## src/rtl/fetch_pkg.sv

```systemverilog
// rtl/fetch_pkg.sv - shared constants and types for the instruction fetch unit
// Optional burst fetching is enabled by defining FETCH_BURST_EN.
package fetch_pkg;

  localparam logic [1:0]  SZ_WORD      = 2'b00;
  localparam logic [1:0]  SZ_BURST4    = 2'b01;
  localparam logic [31:0] START_PC_DEF = 32'h8002_0000;
  localparam int          PC_W         = 32;
  localparam int          INSN_W       = 32;

  typedef enum logic [1:0] {
    IDLE,
    REQ,
    RECV
  } fetch_state_t;

  typedef struct packed {
    logic [PC_W-1:0]   pc;
    logic [INSN_W-1:0] insn;
  } fetch_entry_t;

endpackage

```

## src/rtl/fetch_fifo.sv

```systemverilog
// rtl/fetch_fifo.sv - PC-tagged instruction buffer with flush and free-slot count
// Pointers carry one extra wrap bit so full and empty are distinguishable.
module fetch_fifo
  import fetch_pkg::*;
#(
  parameter  int DEPTH = 4,
  localparam int PTR_W = $clog2(DEPTH),
  localparam int CNT_W = PTR_W + 1
) (
  input  logic             clock,
  input  logic             reset_n,
  input  logic             push,
  input  fetch_entry_t     push_data,
  input  logic             pop,
  input  logic             flush,
  output fetch_entry_t     head,
  output logic             full,
  output logic             empty,
  output logic [CNT_W-1:0] free_cnt
);

  fetch_entry_t     r_mem [DEPTH];
  logic [PTR_W:0]   r_wr_ptr;
  logic [PTR_W:0]   r_rd_ptr;
  logic [CNT_W-1:0] w_count;
  logic             w_do_pop;
  logic             w_do_push;

  assign w_count  = r_wr_ptr - r_rd_ptr;
  assign empty    = (w_count == '0);
  assign full     = (w_count == CNT_W'(DEPTH));
  assign free_cnt = CNT_W'(DEPTH) - w_count;
  assign head     = r_mem[r_rd_ptr[PTR_W-1:0]];

  // A pop in the same cycle frees a slot for a push into a full buffer.
  assign w_do_pop  = pop & ~empty;
  assign w_do_push = push & (~full | w_do_pop);

  always_ff @(posedge clock or negedge reset_n) begin
    if (!reset_n) begin
      r_wr_ptr <= '0;
      r_rd_ptr <= '0;
      for (int i = 0; i < DEPTH; i++) r_mem[i] <= '0;
    end else if (flush) begin
      r_wr_ptr <= '0;
      r_rd_ptr <= '0;
    end else begin
      if (w_do_push) begin
        r_mem[r_wr_ptr[PTR_W-1:0]] <= push_data;
        r_wr_ptr <= r_wr_ptr + 1'b1;
      end
      if (w_do_pop) r_rd_ptr <= r_rd_ptr + 1'b1;
    end
  end

endmodule

```

## src/rtl/fetch_unit.sv

```systemverilog
// rtl/fetch_unit.sv - instruction fetch stage: credit-based memory requests into a tagged FIFO
// Define FETCH_BURST_EN to issue aligned 4-word bursts when enough credit is free.
module fetch_unit
  import fetch_pkg::*;
#(
  parameter int                ADDR_W     = 32,
  parameter int                DATA_W     = 32,
  parameter logic [ADDR_W-1:0] START_PC   = START_PC_DEF,
  parameter int                FIFO_DEPTH = 4
) (
  input  logic              clock,
  input  logic              reset_n,
  input  logic              redirect_valid,
  input  logic [ADDR_W-1:0] redirect_pc,
  output logic [ADDR_W-1:0] mem_address,
  output logic [1:0]        mem_access_size,
  output logic              mem_rw,
  output logic              mem_enable,
  input  logic              mem_busy,
  input  logic [DATA_W-1:0] mem_data,
  output logic              insn_valid,
  output logic [DATA_W-1:0] insn,
  output logic [ADDR_W-1:0] insn_pc,
  input  logic              insn_ready
);

  localparam int               CNT_W     = $clog2(FIFO_DEPTH) + 1;
  localparam logic [CNT_W-1:0] LEN_WORD  = CNT_W'(1);
  localparam logic [CNT_W-1:0] LEN_BURST = CNT_W'(4);

  fetch_state_t      r_state;
  logic [ADDR_W-1:0] r_pc;
  logic [ADDR_W-1:0] r_tag_pc;
  logic [ADDR_W-1:0] r_mem_address;
  logic [1:0]        r_mem_size;
  logic              r_mem_enable;
  logic [CNT_W-1:0]  r_req_len;
  logic [CNT_W-1:0]  r_outstanding;
  logic [CNT_W-1:0]  r_discard;

  logic [CNT_W-1:0]  w_free;
  logic [CNT_W-1:0]  w_credit;
  logic [CNT_W-1:0]  w_len;
  logic [CNT_W-1:0]  w_due;
  logic [1:0]        w_size;
  logic              w_full;
  logic              w_empty;
  logic              w_arrive;
  logic              w_accept;
  logic              w_can_issue;
  logic              w_push;
  logic              w_pop;
  logic [ADDR_W-1:0] w_redirect_pc;
  fetch_entry_t      w_push_entry;
  fetch_entry_t      w_head;

  // Outstanding words always fit in the free slots, so this never underflows.
  assign w_credit = w_full ? '0 : (w_free - r_outstanding);

  always_comb begin
    w_len  = LEN_WORD;
    w_size = SZ_WORD;
`ifdef FETCH_BURST_EN
    if (r_pc[3:2] == 2'b00 && w_credit >= LEN_BURST) begin
      w_len  = LEN_BURST;
      w_size = SZ_BURST4;
    end
`endif
  end

  assign w_arrive      = (r_outstanding != '0) || (r_discard != '0);
  assign w_accept      = r_mem_enable & ~mem_busy;
  assign w_can_issue   = (r_discard == '0) && (w_credit >= w_len);
  assign w_redirect_pc = redirect_pc & ~ADDR_W'(3);
  // Words the memory still owes after this cycle; they are dropped on arrival.
  assign w_due         = w_accept ? r_req_len
                                  : (r_outstanding + r_discard - CNT_W'(w_arrive));

  assign w_push       = (r_outstanding != '0) & ~redirect_valid;
  assign w_pop        = ~w_empty & insn_ready;
  assign w_push_entry = '{pc: r_tag_pc, insn: mem_data};

  fetch_fifo #(.DEPTH(FIFO_DEPTH)) u_fifo (
    .clock     (clock),
    .reset_n   (reset_n),
    .push      (w_push),
    .push_data (w_push_entry),
    .pop       (w_pop),
    .flush     (redirect_valid),
    .head      (w_head),
    .full      (w_full),
    .empty     (w_empty),
    .free_cnt  (w_free)
  );

  always_ff @(posedge clock or negedge reset_n) begin
    if (!reset_n) begin
      r_state       <= IDLE;
      r_pc          <= START_PC;
      r_tag_pc      <= START_PC;
      r_mem_address <= START_PC;
      r_mem_size    <= SZ_WORD;
      r_mem_enable  <= 1'b0;
      r_req_len     <= LEN_WORD;
      r_outstanding <= '0;
      r_discard     <= '0;
    end else if (redirect_valid) begin
      r_state       <= IDLE;
      r_mem_enable  <= 1'b0;
      r_pc          <= w_redirect_pc;
      r_outstanding <= '0;
      r_discard     <= w_due;
    end else begin
      if (r_discard != '0) r_discard <= r_discard - 1'b1;
      case (r_state)
        IDLE: begin
          if (w_can_issue) begin
            r_state       <= REQ;
            r_mem_enable  <= 1'b1;
            r_mem_address <= r_pc;
            r_mem_size    <= w_size;
            r_req_len     <= w_len;
          end
        end
        REQ: begin
          if (!mem_busy) begin
            r_state       <= RECV;
            r_mem_enable  <= 1'b0;
            r_pc          <= r_pc + (ADDR_W'(r_req_len) << 2);
            r_tag_pc      <= r_pc;
            r_outstanding <= r_req_len;
          end
        end
        RECV: begin
          r_outstanding <= r_outstanding - 1'b1;
          r_tag_pc      <= r_tag_pc + ADDR_W'(4);
          if (r_outstanding == LEN_WORD) begin
            if (w_can_issue) begin
              r_state       <= REQ;
              r_mem_enable  <= 1'b1;
              r_mem_address <= r_pc;
              r_mem_size    <= w_size;
              r_req_len     <= w_len;
            end else begin
              r_state <= IDLE;
            end
          end
        end
        default: r_state <= IDLE;
      endcase
    end
  end

  assign mem_address     = r_mem_address;
  assign mem_access_size = r_mem_size;
  assign mem_enable      = r_mem_enable;
  assign mem_rw          = 1'b1;
  assign insn_valid      = ~w_empty;
  assign insn            = w_head.insn;
  assign insn_pc         = w_head.pc;

endmodule

```

## config.mk

```make
export PLATFORM = ihp-sg13g2
export DESIGN_NAME = fetch_unit
export DESIGN_NICKNAME = d
export VERILOG_FILES = /design/src/rtl/fetch_pkg.sv /design/src/rtl/fetch_fifo.sv /design/src/rtl/fetch_unit.sv
export SDC_FILE = /design/constraint.sdc
export NUM_CORES = 1
export LEC_CHECK = 0
export BUFFER_PORTS_ARGS = -buffer_cell sg13g2_buf_2
export CORE_UTILIZATION = 63
export CTS_CLUSTER_SIZE = 6
export DETAILED_ROUTE_END_ITERATION = 12
export PLACE_DENSITY = 0.95
export SLEW_MARGIN = 40
export SYNTH_ARGS = -nofsm -noshare
export SYNTH_HDL_FRONTEND = slang
export SYNTH_HIERARCHICAL = 1
export SYNTH_SLANG_ARGS = --single-unit
export TNS_END_PERCENT = 10
```

## constraint.sdc

```tcl
create_clock -name clock -period 5.1 [get_ports clock]
set_input_delay 0.765 -clock clock [delete_from_list [all_inputs] [get_ports clock]]
set_output_delay 0.765 -clock clock [all_outputs]
set_load 0.03 [all_outputs]
```

==> results of run 1 <==
-- where the power goes --
part	internal (mW)	switching (mW)
clock	2.29	1.00
combinational	0.888	1.07
sequential	4.77	0.389
-- per-stage QoR --
| stage | utilization [%] | instance area [µm²] |
|---|---|---|
| after global routing | 74.79 | 36520 |
| after global placement | 67.29 | 32860 |
| after floorplan | - | 31450 |
| final | 74.79 | 36520 |
| after detailed placement | 67.29 | 32860 |
| after CTS | 74.79 | 36520 |
-- cell families (layout without fill, tap and decap cells) --
kind of cell	Yosys count	after routing	share of synthesized area [%]
other	2	5	0.04619
AOI/OAI and AO/OA	134	134	4.195
and+or+nand+nor	267	267	8.163
muxes	354	354	24.50
buffers and inverters	144	458	4.959
xor gates and xnor gates	37	37	1.709
DFF	362	362	56.43
-- flip-flops by register name (all words and copies together), names as in the netlist --
register and count:
u_fifo/r_mem 256, mem_enable 1, r_discard 3, u_fifo/r_rd_ptr 3
r_pc 30, u_fifo/r_wr_ptr 3, r_outstanding 3, r_tag_pc 31
r_state 2, mem_address 30
-- cell type report --
type | count | share of cell area (%)
flip-flops and latches | 362 | 48.56
multi-input cells | 792 | 33.19
clock buffers | 81 | 10.00
repair buffers | 342 | 7.607
inverters | 34 | 0.5068
tie cells | 5 | 0.09937
clock inverters | 1 | 0.02981
-- cell usage after synthesis, drive strengths merged (4+ instances only) --
| cell type | number | area share, % |
|---|---|---|
| xnor2 | 15 | 0.69 |
| nand2 | 64 | 1.5 |
| xor2 | 22 | 1.0 |
| a21o | 8 | 0.32 |
| a22oi | 20 | 0.69 |
| nand2b | 15 | 0.43 |
| or2 | 4 | 0.12 |
| mux2 | 290 | 17 |
| nor2b | 11 | 0.33 |
| and2 | 12 | 0.35 |
| and4 | 9 | 0.42 |
| and3 | 6 | 0.24 |
| nor2 | 35 | 0.82 |
| nand3 | 32 | 0.92 |
| a221oi | 6 | 0.28 |
| nor3 | 23 | 0.76 |
| inv | 34 | 0.59 |
| nor4 | 16 | 0.83 |
| mux4 | 64 | 7.8 |
| o21ai | 68 | 2.0 |
| dfrbpq | 362 | 56 |
| or3 | 8 | 0.32 |
| nand4 | 27 | 0.94 |
| buf | 110 | 4.4 |
| a21oi | 32 | 0.94 |
-- routing by layer --
metal / global-route usage [%] / up-vias
Metal1: - / 5708
Metal3: 18.74 / 608
Metal4: 0.6593 / 4
Metal5: 0 / -
Metal2: 34.15 / 6258
-- worst max-delay path by stage --
stage / cells after the start / start / slack (ns) / to
4_1_cts: 7 / u_fifo/r_rd_ptr[0] / 1.63 / insn_pc[20]
6_report: 7 / u_fifo/r_rd_ptr[0] / 1.65 / insn_pc[20]
5_1_grt: 7 / u_fifo/r_rd_ptr[0] / 1.52 / insn_pc[16]
3_3_place_gp: 7 / u_fifo/r_rd_ptr[0] / 2.18 / insn_pc[16]
2_1_floorplan: 10 / redirect_valid / 2.92 / u_fifo/r_mem[235]
3_5_place_dp: 7 / u_fifo/r_rd_ptr[0] / 2.15 / insn_pc[16]
==> summary.md, run 1 <==
| Metric | Value |
|---|---|
| Status | `finished with violations` |
| Failing checks | `max-fanout violations` |
| Multi-input gate area | `12120 µm²` |
| Crit share post-route | `67.68%` |
| Vias in the first global route | `about 13000` |
| P per Cell Area | `285.0 nW/µm²` |
| Crit-path max FO | `8` |
| Commonest non-fill, non-tap cell in the layout | `dfrbpq_1` |
| Max-fanout violation count | `1` |
| Top cell by count, worst path | `buf_1` |
| Antenna Cells | `0` |
| Die H | `~260 µm` |
| Net count reported at finish | `around 1700` |
| Most frequent cells in the layout | `362 x dfrbpq_1, 290 x mux2_1, 179 x buf_1` |
| Reg2Reg Launch Point | `u_fifo/r_wr_ptr[0]` |
| Required @ worst endpoint | `4.34 ns` |
| CTS tree | `done` |
| Critical path class | `register to output pin` |
| First-pass GRT wire length | `around 100000 µm` |
| Final setup vio count | `0` |
| Register bit total from synthesis | `362` |
| Post-route ant nets | `0` |
| Hold Buf Count CTS | `0` |
| Final total power | `~10 mW` |
| Actual slew at the worst max-slew pin | `0.5231 ns` |
| Setup ws final | `1.648 ns` |
| RR Endpoint | `u_fifo/r_mem[26]` |
| Clk pin slew, worst setup/hold paths | `0.02 ns` |
| Worst min-delay path category | `register to register` |
| Routed Metal2 length | `between 30000 and 40000 µm` |
| Initial antenna violation count | `0` |
| Leak pwr | `between 1000 and 1500 nW` |
| Tap Cells | `0` |
| Hpwl dp | `43900 µm` |
| Fillers | `1626` |
| Slew headroom | `79.14%` |
| H-Tree Depth | `4` |
| CP Cell Sequence | `buf_1 > buf_1 > buf_1 > buf_1 > buf_1 > mux4_1 > buf_2` |
| Cells on worst reg2reg path | `10` |
| Chip width | `258.4 µm` |
| IO Port Bufs | `between 150 and 200` |
| Setup crit end kind | `output pin` |
| Hold path startpoint | `r_tag_pc[0]` |
| DRT iter0 DRCs | `between 1000 and 1500` |
| DRT Pass-1 Iters | `5` |
| Crit path time final | `3.452 ns` |
| WL final | `around 67000 µm` |
| Synth Flop Type | `dfrbpq_1` |
| Num ports | `170` |
| MaxCap Viol Count | `0` |
| CTS buffer count | `78` |
| Post-CTS Setup Inserts | `0` |
| # clock sinks | `362` |
| Syn_area_per_cell | `24.18 µm²` |
| Pre-CTS setup slack | `2.147 ns` |
| Final hold viol count | `0` |
| Top delay family on crit path | `buffers and inverters` |
| Final Instance Count excl. Fillers | `1617` |
| Vias/cell | `7.779` |
| Post-Syn Area | `31430 µm²` |
| Ys Warns | `4` |
| Critical Path Source Type | `register` |
| DR vias | `~13000` |
| Slew Viols, Final | `0` |
| Initial Util | `64.37%` |
| CTS resizes | `0` |
| Uppermost layer routed | `Metal5` |
| DRC viols | `0` |
| Cell count after synthesis | `1300` |
| Netlist cell types | `38` |
| Setup TNS | `0 ns` |
| Root Buffer | `buf_8` |
| R2R setup slack | `around 2.3 ns` |
| Layout area overhead | `16.19%` |
| Metal4 WL | `approximately 3700 µm` |
| Max Buffers Root-to-Sink | `3` |
| Worst-skew pair later-pin latency | `0.40 ns` |
| Worst hold slack | `0.2883 ns` |
| Worst Path Buf+Inv | `6` |
| Ratio of cells with drive above 1 in the final layout | `16.08%` |
| DIE AREA | `66750 µm²` |
| Maximum vdd drop | `5.607 mV` |
| Congestion Overflow GR | `0` |
| Core Area | `48830 µm²` |
| RSZ-0062 raised after global routing | `no` |
| Routed WL per cell | `approximately 41 µm` |
| Tot GR Track Use | `between 10% and 20%` |
| GPL Wtd Cong | `0.5474` |
| CP Data Arrival Time | `between 2 and 3 ns` |
| Seq/Total Area, Yosys | `56.43%` |
| Peak Freq | `289.7 MHz` |
| Post-placement cell count | `1535` |
| Metal3 routed WL | `27760 µm` |
| Hold path cells | `1` |
| Clk_skew | `0.01128 ns` |
| CP peak stage delay | `0.36 ns` |
| Register area | `~18000 µm²` |
| Rows | `58` |
| CP max-delay cell | `buf_1` |
| Hold Crit Endpoint | `r_tag_pc[0]` |
| Largest net degree at the start of global routing | `17` |
(Power assumes the default switching activity.)
==> run 2, diff against run 1 <==
Settings changed: CORE_UTILIZATION 63 to 53, PLACE_DENSITY 0.95 to 0.9.
Clock period 5.1 ns to 3.08 ns, I/O delays scaled along.
==> run 2 against run 1 <==
The flow still finishes with violations (max-fanout violations). Sequential power grew 64%. Clock-buffer cell count is the same. Wire length shrank 9.8%. Cell count grew 0.25%. Setup slack lost 1.5 ns. Sequential cell count is the same. Critical path type unchanged. Largest power group unchanged.
==> summary.md, run 2 (same netlist as run 1, synthesis figures left out) <==
| Metric | Value |
|---|---|
| Status | `finished with violations` |
| Failing checks | `max-fanout violations` |
| DR vias | `11816 (-6.1%)` |
| CTS resizes | `0 (unchanged)` |
| Root Buffer | `buf_8` |
| Worst-skew pair later-pin latency | `0.40 ns (about the same)` |
| Core Area | `58760 µm² (+20%)` |
| DIE AREA | `77570 µm² (+16%)` |
| Chip width | `278.5 µm (+7.8%)` |
| Required @ worst endpoint | `2.62 ns (-1.72 ns)` |
| Crit share post-route | `93.90%` |
| Max-fanout violation count | `1 (unchanged)` |
| # clock sinks | `362 (unchanged)` |
| Hpwl dp | `41680 µm (-5.0%)` |
| Final hold viol count | `0 (unchanged)` |
| Worst hold slack | `0.2397 ns (-0.04861 ns)` |
| CTS tree | `done` |
| Post-DP Area | `32920 µm² (+0.20%)` |
| Actual slew at the worst max-slew pin | `0.6209 ns (+0.09783 ns)` |
| Crit-path max FO | `8 (unchanged)` |
| Die H | `278.5 µm (+7.8%)` |
| Initial Util | `53.49% (-11 points)` |
| Net count reported at finish | `1688 (+0.24%)` |
| Cells on worst reg2reg path | `9 (-1)` |
| Peak Freq | `around 350 MHz` |
| RSZ-0062 raised after global routing | `no` |
| Top Registers | `u_fifo/r_mem: 256 flops, r_tag_pc: 31 flops` |
| Reg2Reg Launch Point | `u_fifo/r_wr_ptr[0]` |
| Hold Buf Count CTS | `0 (unchanged)` |
| GPL Wtd Cong | `0.5393 (-1.5%)` |
| Ratio of cells with drive above 1 in the final layout | `16.84% (+0.76 points)` |
| Crit path time final | `2.892 ns` |
| Final setup vio count | `0 (unchanged)` |
| Slew headroom | `75.24% (-3.9 points)` |
| DRT iter0 DRCs | `914 (-10%)` |
| Congestion Overflow GR | `0 (unchanged)` |
| Antenna Cells | `0 (unchanged)` |
| Rows | `64 (+10%)` |
| DRT Pass-1 Iters | `4 (-1)` |
| Setup ws final | `0.1879 ns (-1.460 ns)` |
| RR Endpoint | `u_fifo/r_mem[129]` |
| Clk pin slew, worst setup/hold paths | `0.02 ns (about the same)` |
| Maximum vdd drop | `7.860 mV (+40%)` |
| Critical path class | `register to output pin` |
| Leak pwr | `1718 nW (+54%)` |
| Max Buffers Root-to-Sink | `3 (unchanged)` |
| CTS buffer count | `78 (unchanged)` |
| Register name with the most flops | `u_fifo/r_mem` |
| H-Tree Depth | `4 (unchanged)` |
| Hold path startpoint | `redirect_pc[13]` |
| Slew Viols, Final | `0 (unchanged)` |
| P per Cell Area | `466.4 nW/µm² (+64%)` |
| CP Data Arrival Time | `2.43 ns (-0.26 ns)` |
| Post-route ant nets | `0 (unchanged)` |
| Worst min-delay path category | `primary input to register` |
| MaxCap Viol Count | `0 (unchanged)` |
| Tot GR Track Use | `10.11% (-2.9 points)` |
| R2R setup slack | `0.57 ns (-1.68 ns)` |
| WL final | `60240 µm (-9.8%)` |
| Most frequent cells in the layout | `362 x dfrbpq_1, 290 x mux2_1, 175 x buf_2` |
| DRC viols | `0 (unchanged)` |
| Hold Crit Endpoint | `r_pc[13]` |
| Vias/cell | `7.289 (-6.3%)` |
| Commonest non-fill, non-tap cell in the layout | `dfrbpq_1` |
| Routed WL per cell | `37.16 µm (-10%)` |
| Final Cell Area | `36590 µm² (+0.18%)` |
| Largest net degree at the start of global routing | `17 (unchanged)` |
| Setup crit end kind | `output pin` |
| Critical Path Source Type | `register` |
| Post-CTS Setup Inserts | `0 (unchanged)` |
| Num ports | `170 (unchanged)` |
| Hold path cells | `3 (+2)` |
| Pre-CTS setup slack | `0.5708 ns (-1.577 ns)` |
| Initial antenna violation count | `0 (unchanged)` |
| Clk_skew | `0.01607 ns (+0.004792 ns)` |
| Tap Cells | `0 (unchanged)` |
| Vias in the first global route | `12371 (-4.0%)` |
| Max reg flops | `256 (unchanged)` |
| Setup TNS | `0 ns (unchanged)` |
| Layout area overhead | `16.41%` |
| First-pass GRT wire length | `92410 µm (-8.1%)` |
| IO Port Bufs | `162 (unchanged)` |
==> run 2: layout make-up <==
| class | instances | area, µm² |
|---|---|---|
| Fill cell | 2477 | 22170 |
| Sequential cell | 362 | 17730 |
| Multi-Input combinational cell | 792 | 12120 |
| Clock buffer | 81 | 3652 |
| Timing Repair Buffer | 346 | 2845 |
| Inverter | 34 | 185.1 |
| Tie cell | 5 | 36.29 |
| Clock inverter | 1 | 10.89 |
==> run 2: report_power, final <==
part,switching [mW],internal (mW)
Sequential,0.568,7.89
Clock,1.63,3.79
Combinational,1.70,1.48
Total,3.90,13.2
==> run 2: routing by layer <==
| metal | part of all wire (%) | vias to the layer above | wire, µm | global-route usage [%] |
|---|---|---|---|---|
| Metal4 | 3.1 | 4 | 1870 | 0.2000 |
| Metal5 | 0.025 | - | 15 | 0 |
| Metal2 | 53 | 5748 | 31630 | 25.45 |
| Metal3 | 44 | 342 | 26720 | 15.75 |
| Metal1 | - | 5722 | - | - |
==> run 2: per-stage QoR <==
stage               std cells  total power [mW]  utilization (%)
floorplan                1303             10.54                -
global placement         1539             11.47            56.03
detailed placement       1539             11.60            56.03
CTS                      1621             17.08            62.27
global route             1621             17.59            62.27
finish                   1621             17.06            62.27
==> run 2: worst max path at each step <==
stage                                  start                 to  slack, ns  depth (start not counted)
final                     u_fifo/r_rd_ptr[0]            insn[0]       0.19                          6
after global routing      u_fifo/r_rd_ptr[0]            insn[0]       0.05                          6
after CTS                 u_fifo/r_rd_ptr[0]        insn_pc[16]       0.17                          6
after detailed placement  u_fifo/r_rd_ptr[0]            insn[0]       0.57                          6
after global placement    u_fifo/r_rd_ptr[0]        insn_pc[16]       0.63                          6
after floorplan               redirect_valid  u_fifo/r_mem[235]       1.20                         10
==> run 2: worst max-delay path, cell delays in order (launching register included) <==
cell	delay (ns)
dfrbpq_1	0.20
buf_1	0.23
buf_1	0.31
buf_1	0.40
buf_1	0.44
mux4_1	0.34
buf_2	0.13
==> run 3, diff against run 2 <==
Settings changed: SYNTH_HIERARCHICAL 1 to unset.
==> run 3 against run 2 <==
Via count about the same. The run still ends with max-fanout violations unresolved. Clock skew down 0.0073 ns. Cell area down 2.6%. Sequential share of layout area up 0.72 points. Wire length up 0.37%. Global-route usage up 0.17 points. Maximum frequency up 7.4%.
==> summary.md, run 3 <==
| Metric | Value |
|---|---|
| Status | `finished with violations` |
| Failing checks | `max-fanout violations` |
| Num ports | `170 (unchanged)` |
| Peak Freq | `371.5 MHz (+7.4%)` |
| WL final | `60460 µm (+0.37%)` |
| # clock sinks | `358 (-1.1%)` |
| H-Tree Depth | `4 (unchanged)` |
| Max reg flops | `252 (-1.6%)` |
| Internal power | `14.30 mW (+8.6%)` |
| GPL Wtd Cong | `0.5314 (-1.5%)` |
| Max Buffers Root-to-Sink | `3 (unchanged)` |
| Reg2Reg Launch Point | `u_fifo.r_wr_ptr[1]` |
| Hpwl dp | `43290 µm (+3.9%)` |
| Antenna Cells | `0 (unchanged)` |
| Netlist cell types | `37 (-2.6%)` |
| Rows | `63 (-1.6%)` |
| Slew Viols, Final | `0 (unchanged)` |
| Post-DP Area | `31990 µm² (-2.8%)` |
| Post-CTS Setup Inserts | `0 (unchanged)` |
| Final hold viol count | `0 (unchanged)` |
| Routed WL per cell | `37.41 µm (+0.68%)` |
| Congestion Overflow GR | `0 (unchanged)` |
| Vias in the first global route | `12360 (-0.089%)` |
| MaxCap Viol Count | `0 (unchanged)` |
| Layout area overhead | `15.91%` |
| Combinational group share of total power | `24.0% (+5.4 points)` |
| Syn_area_per_cell | `22.99 µm² (-4.9%)` |
| Fin util | `62.25% (about the same)` |
| DR vias | `11824 (+0.068%)` |
| Critical Path Source Type | `register` |
| Clk pin slew, worst setup/hold paths | `0.02 ns (about the same)` |
| R2R setup slack | `0.91 ns (+0.34 ns)` |
| Synth top area cells | `dfrbpq_1 57%, mux2_1 14%, mux4_1 7.8%` |
| Sw Pwr | `4.682 mW (+20%)` |
| Largest net degree at the start of global routing | `17 (unchanged)` |
| Initial antenna violation count | `0 (unchanged)` |
| Worst min-delay path category | `primary input to register` |
| Synth top cells by count | `358 x dfrbpq_1, 240 x mux2_1, 120 x o21ai_1, 107 x nand2_1, 79 x buf_1` |
| RSZ-0062 raised after global routing | `no` |
| Register bit total from synthesis | `358 (-1.1%)` |
| CTS buffer count | `77 (-1.3%)` |
| Ratio of cells with drive above 1 in the final layout | `15.66% (-1.2 points)` |
| Max-fanout violation count | `1 (unchanged)` |
| Setup crit end kind | `output pin` |
| P per Cell Area | `532.4 nW/µm² (+14%)` |
| Required @ worst endpoint | `2.62 ns (about the same)` |
| Synth Flop Type | `dfrbpq_1` |
| Cell count after synthesis | `1338 (+2.9%)` |
| Post-Syn Area | `30760 µm² (-2.1%)` |
| Commonest non-fill, non-tap cell in the layout | `dfrbpq_1` |
| Setup crit end | `insn_pc[23]` |
| DRT Pass-1 Iters | `5 (+1)` |
| CP Data Arrival Time | `2.23 ns (-0.20 ns)` |
| Final setup vio count | `0 (unchanged)` |
| CTS resizes | `0 (unchanged)` |
| Vias/cell | `7.317 (+0.38%)` |
| Seq/Total Area, Yosys | `57.02% (+0.59 points)` |
| Most frequent cells in the layout | `358 x dfrbpq_1, 240 x mux2_1, 164 x buf_1` |
| Die H | `275.9 µm (-0.94%)` |
| Crit share post-route | `87.40% (-6.5 points)` |
| First-pass GRT wire length | `92290 µm (-0.13%)` |
| CTS tree | `done` |
| Tap Cells | `0 (unchanged)` |
| Top Registers | `u_fifo.r_mem: 252 flops, r_tag_pc: 31 flops` |
| Post-route ant nets | `0 (unchanged)` |
| Critical path class | `register to output pin` |
| Crit-path max FO | `8 (unchanged)` |
| Initial Util | `53.71% (+0.22 points)` |
| Final Cell Area | `35650 µm² (-2.6%)` |
| Switching portion of total power | `24.67% (+1.8 points)` |
| Leak pwr | `1677 nW (-2.4%)` |
| Net count reported at finish | `1682 (-0.36%)` |
| Crit path time final | `2.692 ns (-0.2003 ns)` |
| IO Port Bufs | `162 (unchanged)` |
| Tot GR Track Use | `10.28% (+0.17 points)` |
| Actual slew at the worst max-slew pin | `0.5912 ns (-0.02969 ns)` |
| Chip width | `275.9 µm (-0.94%)` |
| Worst-skew pair later-pin latency | `0.39 ns (about the same)` |
| DIE AREA | `76120 µm² (-1.9%)` |
| Yosys top cell by area | `dfrbpq_1` |
| Clk_skew | `0.008747 ns (-0.007325 ns)` |
| Core Area | `57270 µm² (-2.5%)` |
| Flop pwr share | `47.7% (-1.9 points)` |
| DRT iter0 DRCs | `910 (-0.44%)` |
| Ys Warns | `1 (-3)` |
| Clk network pwr share | `28.3% (-3.5 points)` |
| Uppermost layer routed | `Metal5` |
| Metal3 routed WL | `27120 µm (+1.5%)` |
| Most common cell in the netlist | `dfrbpq_1` |
| Root Buffer | `buf_8` |
| Worst Setup SP | `u_fifo.r_rd_ptr[0]` |
| Hold Buf Count CTS | `0 (unchanged)` |
| Maximum vdd drop | `11.95 mV (+52%)` |
| DRC viols | `0 (unchanged)` |
| Slew headroom | `76.42% (+1.2 points)` |
| Setup TNS | `0 ns (unchanged)` |
| Cells on worst reg2reg path | `8 (-1)` |
| Register name with the most flops | `u_fifo.r_mem` |
| Final total power | `18.98 mW (+11%)` |
| Routed Metal2 length | `30880 µm (-2.4%)` |
| Post-synth top area share | `57.02% (+0.59 points)` |
| Fillers | `2442 (-1.4%)` |
| Metal4 WL | `2431 µm (+30%)` |
| RR Endpoint | `u_fifo.r_mem[9]` |
run 3: cell types whose count changed after synthesis, moves of 11 or more:
cell     delta
o21ai_1    +52
nand2_1    +43
mux2_1     -50
buf_1      +35
xor2_1     -11
nand4_1    -13
run 3: kinds of logic after synthesis:
family	after synthesis	share of synthesized area, %
flip-flops	358	57.02
multiplexers	303	21.96
AND/OR/NAND/NOR	284	8.041
AO/OA/AOI/OAI	187	5.921
buffers and inverters	169	5.356
XOR/XNOR	35	1.652
other	2	0.04719
run 3: cell type report:
| class | instances | area (µm²) | area share [%] |
|---|---|---|---|
| clock buffers | 81 | 3652 | 10.24 |
| clock inverters | 1 | 7.258 | 0.02036 |
| inverters | 35 | 190.5 | 0.5344 |
| multi-input cells | 809 | 11560 | 32.42 |
| flip-flops and latches | 358 | 17540 | 49.19 |
| tie cells | 5 | 36.29 | 0.1018 |
| repair buffers | 327 | 2669 | 7.486 |
run 3: worst min path at each step:
| stage | start | slack (ns) | to | cells past startpoint |
|---|---|---|---|---|
| 2_1_floorplan | u_fifo.r_mem[163] | 0.26 | u_fifo.r_mem[163] | 2 |
| 3_3_place_gp | u_fifo.r_mem[170] | 0.27 | u_fifo.r_mem[170] | 2 |
| 3_5_place_dp | u_fifo.r_mem[237] | 0.28 | u_fifo.r_mem[237] | 2 |
| 4_1_cts | redirect_pc[18] | 0.21 | r_pc[18] | 3 |
| 5_1_grt | redirect_pc[29] | 0.21 | r_pc[29] | 3 |
| 6_report | redirect_pc[18] | 0.24 | r_pc[18] | 3 |
run 3: per-layer routing:
metal | vias up | GRT usage (%)
Metal1 | 5671 | -
Metal2 | 5750 | 25.44
Metal3 | 397 | 16.27
Metal4 | 6 | 0.3738
Metal5 | - | 0
run 3: critical path, stage by stage (launching register included):
cell and delay (ns):
dfrbpq_1 0.22, buf_1 0.31, buf_1 0.40, buf_1 0.43, mux4_1 0.33, buf_2 0.14
run 3: through the flow:
step	setup WS, ns	hold WS [ns]	std cells
final	0.3882	0.2385	1616
after global routing	0.2284	0.2113	1616
after CTS	0.3385	0.2125	1616
after detailed placement	0.7700	0.2767	1534
after global placement	0.7977	0.2709	1534
after floorplan	1.195	0.2622	1341
run 3: power by group through the flow:
stage	Sequential (mW)	Combinational, mW	Clock [mW]
3_5_place_dp	9.06	4.48	0
5_1_grt	9.16	4.83	5.57
6_report	9.04	4.56	5.38
2_1_floorplan	8.86	3.29	0
4_1_cts	9.04	4.57	5.39
3_3_place_gp	8.96	4.36	0
